===== config.mk =====
export PLATFORM = asap7
export DESIGN_NAME = gshare_bp
export DESIGN_NICKNAME = d
export VERILOG_FILES = /design/src/rtl/gshare_pkg.sv /design/src/rtl/bp_sat_ctr_array.sv /design/src/rtl/gshare_bp.sv
export SDC_FILE = /design/constraint.sdc
export NUM_CORES = 2
export LEC_CHECK = 0
export ABC_CLOCK_PERIOD_IN_PS = 9280
export BUFFER_PORTS_ARGS = -buffer_cell BUFx2_ASAP7_75t_R
export CAP_MARGIN = 20
export CORE_UTILIZATION = 43
export CORNER = TC
export DETAILED_ROUTE_END_ITERATION = 8
export GPL_TIMING_DRIVEN = 1
export PLACE_DENSITY = 0.58
export SYNTH_ARGS = -nofsm -noshare
export SYNTH_HDL_FRONTEND = slang
export SYNTH_SLANG_ARGS = --single-unit

===== constraint.sdc =====
# times in ps, capacitances in fF
create_clock -name clk -period 9280 [get_ports clk]
set_clock_uncertainty 10 [all_clocks]
set_input_delay 464 -clock clk [delete_from_list [all_inputs] [get_ports clk]]
set_output_delay 464 -clock clk [all_outputs]
set_load 0.5 [all_outputs]

===== src/rtl/gshare_pkg.sv =====
// rtl/gshare_pkg.sv - counter encodings and saturating-counter step for gshare_bp
package gshare_pkg;

  typedef enum logic [1:0] {
    SNT = 2'b00,
    WNT = 2'b01,
    WT  = 2'b10,
    ST  = 2'b11
  } ctr_e;

  function automatic logic [1:0] sat2_next(input logic [1:0] ctr, input logic taken);
    if (taken) begin
      return (ctr == ST) ? ST : ctr + 2'd1;
    end
    return (ctr == SNT) ? SNT : ctr - 2'd1;
  endfunction

endpackage


===== src/rtl/bp_sat_ctr_array.sv =====
// rtl/bp_sat_ctr_array.sv - PHT of 2-bit saturating counters, async reset,
// one combinational read port and one saturating-update write port
import gshare_pkg::*;

module bp_sat_ctr_array #(
  parameter int         IDX_W    = 8,
  parameter logic [1:0] CTR_INIT = 2'b01
) (
  input  logic             clk,
  input  logic             Reset,
  input  logic [IDX_W-1:0] rd_idx,
  output logic [1:0]       rd_ctr,
  input  logic             wr_en,
  input  logic [IDX_W-1:0] wr_idx,
  input  logic             wr_taken
);

  localparam int DEPTH = 1 << IDX_W;

  logic [1:0] ctr_q [DEPTH];
  logic [1:0] ctr_d [DEPTH];

  always_comb begin
    ctr_d = ctr_q;
    if (wr_en) begin
      ctr_d[wr_idx] = sat2_next(ctr_q[wr_idx], wr_taken);
    end
  end

  always_ff @(posedge clk or posedge Reset) begin
    if (Reset) begin
      for (int i = 0; i < DEPTH; i++) begin
        ctr_q[i] <= CTR_INIT;
      end
    end else begin
      ctr_q <= ctr_d;
    end
  end

  // Read sees pre-write contents, so a same-cycle update never bypasses.
  assign rd_ctr = ctr_q[rd_idx];

endmodule


===== src/rtl/gshare_bp.sv =====
// rtl/gshare_bp.sv - gshare predictor with tagged direct-mapped BTB and
// speculative GHR with EX repair; GSHARE_BP_STATS_EN adds event counters
import gshare_pkg::*;

module gshare_bp #(
  parameter int         XLEN      = 32,
  parameter int         IDX_W     = 8,
  parameter int         GHR_W     = 8,
  parameter int         BTB_IDX_W = 5,
  parameter int         TAG_W     = 10,
  parameter logic [1:0] CTR_INIT  = 2'b01
) (
  input  logic             clk,
  input  logic             Reset,
  input  logic             lkp_valid,
  input  logic [XLEN-1:0]  lkp_pc,
  output logic             pred_valid,
  output logic             pred_taken,
  output logic [XLEN-1:0]  pred_target,
  output logic             pred_btb_hit,
  output logic [IDX_W-1:0] pred_idx,
  output logic [GHR_W-1:0] pred_ghr,
  input  logic             upd_valid,
  input  logic [XLEN-1:0]  upd_pc,
  input  logic [IDX_W-1:0] upd_idx,
  input  logic [GHR_W-1:0] upd_ghr,
  input  logic             upd_taken,
  input  logic [XLEN-1:0]  upd_target,
  input  logic             upd_mispredict,
`ifdef GSHARE_BP_STATS_EN
  output logic [31:0]      stat_lookups,
  output logic [31:0]      stat_updates,
  output logic [31:0]      stat_mispred,
`endif
  output logic [GHR_W-1:0] ghr
);

  localparam int BTB_DEPTH = 1 << BTB_IDX_W;

  if (GHR_W < 1 || GHR_W > IDX_W) begin : g_bad_ghr_w
    $error("gshare_bp: GHR_W must lie in 1..IDX_W");
  end
  if (BTB_IDX_W + TAG_W + 2 > XLEN) begin : g_bad_tag_w
    $error("gshare_bp: BTB_IDX_W+TAG_W+2 exceeds XLEN");
  end

  typedef struct packed {
    logic             valid;
    logic [TAG_W-1:0] tag;
    logic [XLEN-1:0]  target;
  } btb_entry_t;

  btb_entry_t btb_q [BTB_DEPTH];
  btb_entry_t btb_d [BTB_DEPTH];

  logic [GHR_W-1:0] ghr_q, ghr_d;
  logic             pred_valid_q, pred_valid_d;
  logic             pred_taken_q, pred_taken_d;
  logic [XLEN-1:0]  pred_target_q, pred_target_d;
  logic             pred_btb_hit_q, pred_btb_hit_d;
  logic [IDX_W-1:0] pred_idx_q, pred_idx_d;
  logic [GHR_W-1:0] pred_ghr_q, pred_ghr_d;

  logic [IDX_W-1:0]     lkp_pht_idx;
  logic [BTB_IDX_W-1:0] lkp_btb_idx;
  logic [TAG_W-1:0]     lkp_tag;
  btb_entry_t           lkp_entry;
  logic                 lkp_hit;
  logic                 lkp_taken;
  logic [XLEN-1:0]      lkp_target;
  logic [1:0]           pht_rd_ctr;
  logic                 unused_pc_bits;

  assign unused_pc_bits = ^{lkp_pc, upd_pc};

  bp_sat_ctr_array #(
    .IDX_W   (IDX_W),
    .CTR_INIT(CTR_INIT)
  ) u_pht (
    .clk     (clk),
    .Reset   (Reset),
    .rd_idx  (lkp_pht_idx),
    .rd_ctr  (pht_rd_ctr),
    .wr_en   (upd_valid),
    .wr_idx  (upd_idx),
    .wr_taken(upd_taken)
  );

  always_comb begin
    lkp_pht_idx = lkp_pc[IDX_W+1:2] ^ IDX_W'(ghr_q);
    lkp_btb_idx = lkp_pc[BTB_IDX_W+1:2];
    lkp_tag     = lkp_pc[BTB_IDX_W+TAG_W+1:BTB_IDX_W+2];
    lkp_entry   = btb_q[lkp_btb_idx];
    lkp_hit     = lkp_entry.valid && (lkp_entry.tag == lkp_tag);
    // Never predict taken without a target to go to.
    lkp_taken   = pht_rd_ctr[1] && lkp_hit;
    lkp_target  = lkp_taken ? lkp_entry.target : lkp_pc + XLEN'(4);
  end

  always_comb begin
    pred_valid_d   = lkp_valid;
    pred_taken_d   = pred_taken_q;
    pred_target_d  = pred_target_q;
    pred_btb_hit_d = pred_btb_hit_q;
    pred_idx_d     = pred_idx_q;
    pred_ghr_d     = pred_ghr_q;
    if (lkp_valid) begin
      pred_taken_d   = lkp_taken;
      pred_target_d  = lkp_target;
      pred_btb_hit_d = lkp_hit;
      pred_idx_d     = lkp_pht_idx;
      pred_ghr_d     = ghr_q;
    end
  end

  // Repair from the EX checkpoint wins over the speculative shift.
  always_comb begin
    ghr_d = ghr_q;
    if (upd_valid && upd_mispredict) begin
      ghr_d = GHR_W'({upd_ghr, upd_taken});
    end else if (lkp_valid) begin
      ghr_d = GHR_W'({ghr_q, lkp_taken});
    end
  end

  always_comb begin
    btb_d = btb_q;
    if (upd_valid && upd_taken) begin
      btb_d[upd_pc[BTB_IDX_W+1:2]] = '{valid:  1'b1,
                                       tag:    upd_pc[BTB_IDX_W+TAG_W+1:BTB_IDX_W+2],
                                       target: upd_target};
    end
  end

  always_ff @(posedge clk or posedge Reset) begin
    if (Reset) begin
      ghr_q          <= '0;
      pred_valid_q   <= 1'b0;
      pred_taken_q   <= 1'b0;
      pred_target_q  <= '0;
      pred_btb_hit_q <= 1'b0;
      pred_idx_q     <= '0;
      pred_ghr_q     <= '0;
      for (int i = 0; i < BTB_DEPTH; i++) begin
        btb_q[i] <= '0;
      end
    end else begin
      ghr_q          <= ghr_d;
      pred_valid_q   <= pred_valid_d;
      pred_taken_q   <= pred_taken_d;
      pred_target_q  <= pred_target_d;
      pred_btb_hit_q <= pred_btb_hit_d;
      pred_idx_q     <= pred_idx_d;
      pred_ghr_q     <= pred_ghr_d;
      btb_q          <= btb_d;
    end
  end

  assign ghr          = ghr_q;
  assign pred_valid   = pred_valid_q;
  assign pred_taken   = pred_taken_q;
  assign pred_target  = pred_target_q;
  assign pred_btb_hit = pred_btb_hit_q;
  assign pred_idx     = pred_idx_q;
  assign pred_ghr     = pred_ghr_q;

`ifdef GSHARE_BP_STATS_EN
  logic [31:0] stat_lookups_q, stat_lookups_d;
  logic [31:0] stat_updates_q, stat_updates_d;
  logic [31:0] stat_mispred_q, stat_mispred_d;

  always_comb begin
    stat_lookups_d = stat_lookups_q + 32'(lkp_valid);
    stat_updates_d = stat_updates_q + 32'(upd_valid);
    stat_mispred_d = stat_mispred_q + 32'(upd_valid && upd_mispredict);
  end

  always_ff @(posedge clk or posedge Reset) begin
    if (Reset) begin
      stat_lookups_q <= '0;
      stat_updates_q <= '0;
      stat_mispred_q <= '0;
    end else begin
      stat_lookups_q <= stat_lookups_d;
      stat_updates_q <= stat_updates_d;
      stat_mispred_q <= stat_mispred_d;
    end
  end

  assign stat_lookups = stat_lookups_q;
  assign stat_updates = stat_updates_q;
  assign stat_mispred = stat_mispred_q;
`endif

endmodule


======== Yosys cells after proc, flatten, opt, wreduce, memory -nomap -nowiden ========
Index checks and enable logic that the tools add are counted.
cells by class
  magnitude comparators ................... 6
  equal/unequal tests ..................... 2
  multiplexer cells ....................... 25
  reduce and logical (&&, ||, !) cells .... 8
  bitwise operators ....................... 5
  add/sub/neg operators ................... 3
operator list
  kind                                                 count
  bitwise mux 1376 bit                                 1
  bitwise mux 512 bit                                  1
  binary-select mux 43 bit (select 5 bit)              1
  demux 43 bit (select 5 bit)                          1
  two-way mux 43 bit                                   3
  adder 32 x 3 -> 32 bit (second input constant)       1
  binary-select mux 2 bit (select 8 bit)               2
  two-way mux 32 bit                                   1
  two-way mux 2 bit                                    10
  >= comparator 9 bit (second input constant)          2
  inverter 8 -> 9 bit                                  2
  demux 2 bit (select 8 bit)                           1
  two-way mux 8 bit                                    2
  >= comparator 6 bit (second input constant)          2
  inverter 5 -> 6 bit                                  2
  equality test 10 bit                                 1
  < comparator 9 x 1 -> 1 bit (second input constant)  1
  XOR 8 bit                                            1
  logical AND 1 bit                                    6
  < comparator 6 x 1 -> 1 bit (second input constant)  1
  adder 2 x 1 -> 2 bit (second input constant)         1
  equality test 2 bit (second input constant)          1
  logical NOT 2 bit                                    1
  two-way mux 1 bit                                    2
  2 further kinds                                      2
word-level totals
  input bits .............................. 118
  output and inout bits ................... 59
  bits in registers ....................... 1947
  logic and storage cells ................. 408

======== Depth between registers and ports, before layout ========
  depth after elaboration ................. 10
  gate-level depth with buffers ........... 17
  mapped depth without buffers ............ 10

======== By module ========
A second synthesis with hierarchy kept.
second synthesis, totals
  cell total of the unflattened synthesis .. 11720
  area total of the unflattened synthesis .. 1623.745 um2
modules (own cells, without submodules)
  module            instances  cells each  area an instance (um2)  sequential area each (um2)
  gshare_bp         1          7813        1118.709                543.980
  bp_sat_ctr_array  1          3907        505.037                 194.089

======== Least setup slack after synthesis ========
No wires, ideal clock.
  path kind ............................... input-to-reg
  start point ............................. input port upd_idx[1]
  end point ............................... register u_pht.ctr_q[444] (netlist bit)
  arrival ................................. 897.5 ps
  data required time ...................... 9241.4 ps
  setup time .............................. 28.6 ps
  path buffers ............................ 6
  setup slack ............................. 8343.9 ps
  stages .................................. 14
  cell sequence ........................... BUFx2 BUFx2 BUFx2 BUFx2 OA211x2 OR3x1 AND3x1 OA21x2 OR4x1 OR4x1 MAJx2 BUFx2 BUFx2 OAI21x1
on the way
  cells in the longest elaborated chain, start to end .. 10
  elaborated cells between the ends (all ways) .. 19
  classes of those cells .................. add/sub: 2; order compare: 2; eq/ne: 1; mux: 11; bitwise: 1; reduce/logical: 2
RTL lines
  element                                                             RTL line                source
  start: declaration                                                  gshare_bp.sv:25         input logic [IDX_W-1:0] upd_idx,
  inverter 8 -> 9 bit (implied by the code) (*)                       bp_sat_ctr_array.sv:26  ctr_d[wr_idx] = sat2_next(ctr_q[wr_idx], wr_taken);
  binary-select mux 2 bit (select 8 bit)                              bp_sat_ctr_array.sv:26
  two-way mux 2 bit (implied by the code) (2 in a row)                bp_sat_ctr_array.sv:26
  adder 2 x 1 -> 2 bit / equality test 2 bit (equally long branches)  gshare_pkg.sv:13        return (ctr == ST) ? ST : ctr + 2'd1;
  two-way mux 2 bit                                                   gshare_pkg.sv:13
  two-way mux 2 bit                                                   gshare_pkg.sv:12        if (taken) begin
  two-way mux 2 bit                                                   gshare_pkg.sv:15        return (ctr == SNT) ? SNT : ctr - 2'd1;
  two-way mux 2 bit                                                   bp_sat_ctr_array.sv:25  if (wr_en) begin
  bitwise mux 512 bit (*)                                             bp_sat_ctr_array.sv:26
  end signal: assignment                                              bp_sat_ctr_array.sv:36  ctr_q <= ctr_d;
  end: declaration                                                    bp_sat_ctr_array.sv:20  logic [1:0] ctr_q [DEPTH];
Mark *: on every way between the ends. The rest lies on a longest branch, timed or not. The select of a mux whose other input is x is not followed.
A chain may end at the register's enable or synchronous reset.

======== Worst setup path after layout ========
  start point ............................. input port upd_idx[1]
  end point ............................... register u_pht.ctr_q[304] (netlist bit)
The elaborated chain is that of the path after synthesis.

==> metrics <==
Gate power share=0.243; Clk network pwr share=0.344; Least-Margin Pin Slew=407 ps; # hold bufs at CTS=0; die width=63.1 µm; Most used DFF post-synth=DFFASRHQNx1; sequential fraction of the synthesis area=0.460; final count of pins violating max slew=130; Hold Path Class=reg -> reg; Die Y=63.1 µm; post-cts resize count=0; DR vias/cell=8.74; worst hold start=btb_q[601]; sw frac=0.291; routed via count=roughly 120k; vias in the first global route=slightly above 100k; synthesized area per cell=0.139 µm²; register area=738 µm²; Worst EP arrival=1588 ps; power per cell area=between 300 and 400 nW/µm²; DP HPWL=26300 µm; largest net degree at the start of global routing=144; final setup fails=0; Worst Path Required=9364 ps; Post-Syn Area=1600 µm²; Synth top area share=0.460; cell count after synthesis=between 10000 and 15000; Worst setup SP type=input port; setup ws final=between 7000 and 8000 ps; Psw=198 µW; fmax=665 MHz; Hold Fails Final Rpt=0; post-synthesis async set-or-reset flop share=1.00; failing checks=slew limit; initial DRC count=3254; area growth from synthesis to layout=7.27%; CP Capture Type=register; Leak Pwr=between 1 and 1.5 µW; first-pass iteration count of the detailed router=5; GRT Total Usage=0.133; H-tree depth=3; DP Worst Slack=7744 ps; most frequent cells in the layout=2276 x NAND2x1, 1947 x DFFASRHQNx1, 1947 x TIEHIx1; worst reg2reg setup slack=8324 ps; # diodes=0; Slew HR=-0.272; YS warnings=1; post-synthesis register bit count=1947; die area=3980 µm²; Overflow after GRT=0; VDD IR max=258 µV; final wirelength=45800 µm; final setup TNS=0 ps; row count=225; number of remaining DRC errors=0; Longest Clk Path Bufs=4; Worst-path clk slew=16 ps; post-place instance area=~1700 µm²; crit path max fanout=approximately 140; most common cell after layout, fill and taps aside=NAND2x1; hold slack final=45.9 ps; fin area=1720 µm²; Final Critical Period=about 1500 ps; status=finished, violations left; Setup CP Type=in -> reg; max_cap viols=0; area occupied by multi-input gates=746 µm²; Post-DRT Antenna Nets=0; Yosys top cell by area=DFFASRHQNx1; P_int=481 µW; fraction of layout cells with a size suffix above 1=0.284; synth unique cells=41; CTS Sinks=1947; Ports=177; TritonCTS clock tree=done; final-layout fill cell count=around 18000; Layout Nets=12900; Setup crit start=upd_idx[1]; top cells by area, synth=DFFASRHQNx1 46%, NAND2x1 12%, OA21x2 11%; Root Driver=BUFx16f; worst-skew pair later-pin latency=134 ps; Inserted Clock Buffers=116; GP Congestion=0.573; Flop pwr share=0.413; WL/cell=3.37 µm; Port Buffers=approximately 160; setup bufs post-CTS=0; unrepaired setup endpoints after global routing=no; Core Box Area=3710 µm²; first-pass GRT wire length=~66000 µm; final worst-path cycle share=0.162; Reg-to-Reg Start=ghr[0]; Initial Utilization=0.433
## layer usage
layer	part of all wire	vias to the layer above	GRT usage	wire (µm)
M1	-	39500	-	-
M2	0.37	70100	0.334	17000
M3	0.48	8866	0.268	21900
M4	0.13	470	0.0319	5770
M5	0.023	6	0.0194	1030
M6	0.000087	4	0.0000618	4
M7	0.00059	-	0.000662	27
## state kept, by name (all words and copies together) (netlist names)
register and count:
pred_btb_hit 1, pred_ghr 8, pred_taken 1, pred_valid 1
ghr 8, btb_q 1376, u_pht.ctr_q 512, pred_idx 8
pred_target 32
## power groups by stage
stage               Combinational, µW  Sequential [µW]  Clock [µW]
finish                            165              281         234
global route                      172              283         243
CTS                               164              281         235
detailed placement                163              286           0
global placement                  162              286           0
floorplan                         145              312           0
## layout make-up
type | count | area share
multi-input combinational | 7632 | 0.434
tie | 1947 | 0.0495
clock inverter | 37 | 0.00217
clock buffer | 172 | 0.0336
timing repair buffer | 368 | 0.0197
sequential | 1947 | 0.429
tap | 677 | 0.0115
inverter | 819 | 0.0210
## Yosys cell counts, types with 10 or more instances
library cell     n
AND2x2         330
AND3x1         132
AND4x1          16
AO21x1        1092
AO22x1          11
AOI211x1        21
AOI21x1         10
AOI22x1         25
BUFx2         1079
BUFx3           36
DFFASRHQNx1   1947
INVx1          817
NAND2x1       2276
NOR2x1          60
OA211x2        947
OA21x2        1714
OAI21x1        450
OR2x2           28
OR3x1          371
OR4x1           24
OR5x1           33
XNOR2x2         34
## path summary, 6_finish.rpt
path / cells past startpoint / to
max: 16 / u_pht.ctr_q[304]
min: 1 / btb_q[601]
max reg2reg: 14 / pred_target[0]
min reg2reg: 1 / btb_q[601]
max in group asynchronous: 8 / btb_q[466]
min in group asynchronous: 2 / u_pht.ctr_q[143]
## logic make-up after synthesis
logic type	after synthesis	synth area share
DFF	1947	0.460
AOI/OAI and AO/OA	4303	0.280
xor gates and xnor gates	40	0.00400
other	1	0.0000273
adders and majority gates	2	0.000164
buffers and inverters	1948	0.0747
and+or+nand+nor	3287	0.181
## per-stage QoR
stage / power [µW] / util / cells
2_1_floorplan: 457 / - / 13500
6_report: 680 / 0.464 / 13600
3_3_place_gp: 448 / 0.447 / 13400
3_5_place_dp: 449 / 0.447 / 13400
5_1_grt: 698 / 0.464 / 13600
4_1_cts: 680 / 0.464 / 13600
## critical path, stage by stage
cell and delay, ps:
BUFx8 30, BUFx6f 64, BUFx3 103, BUFx3 107
NAND2x1 18, OA211x2 42, OR3x1 31, AND3x1 28
OR3x1 32, AND3x1 20, OA21x2 28, OR4x1 47
MAJx2 82, BUFx10 83, BUFx3 97, OAI21x1 33
Note: power is estimated with default switching activity, not from simulation.
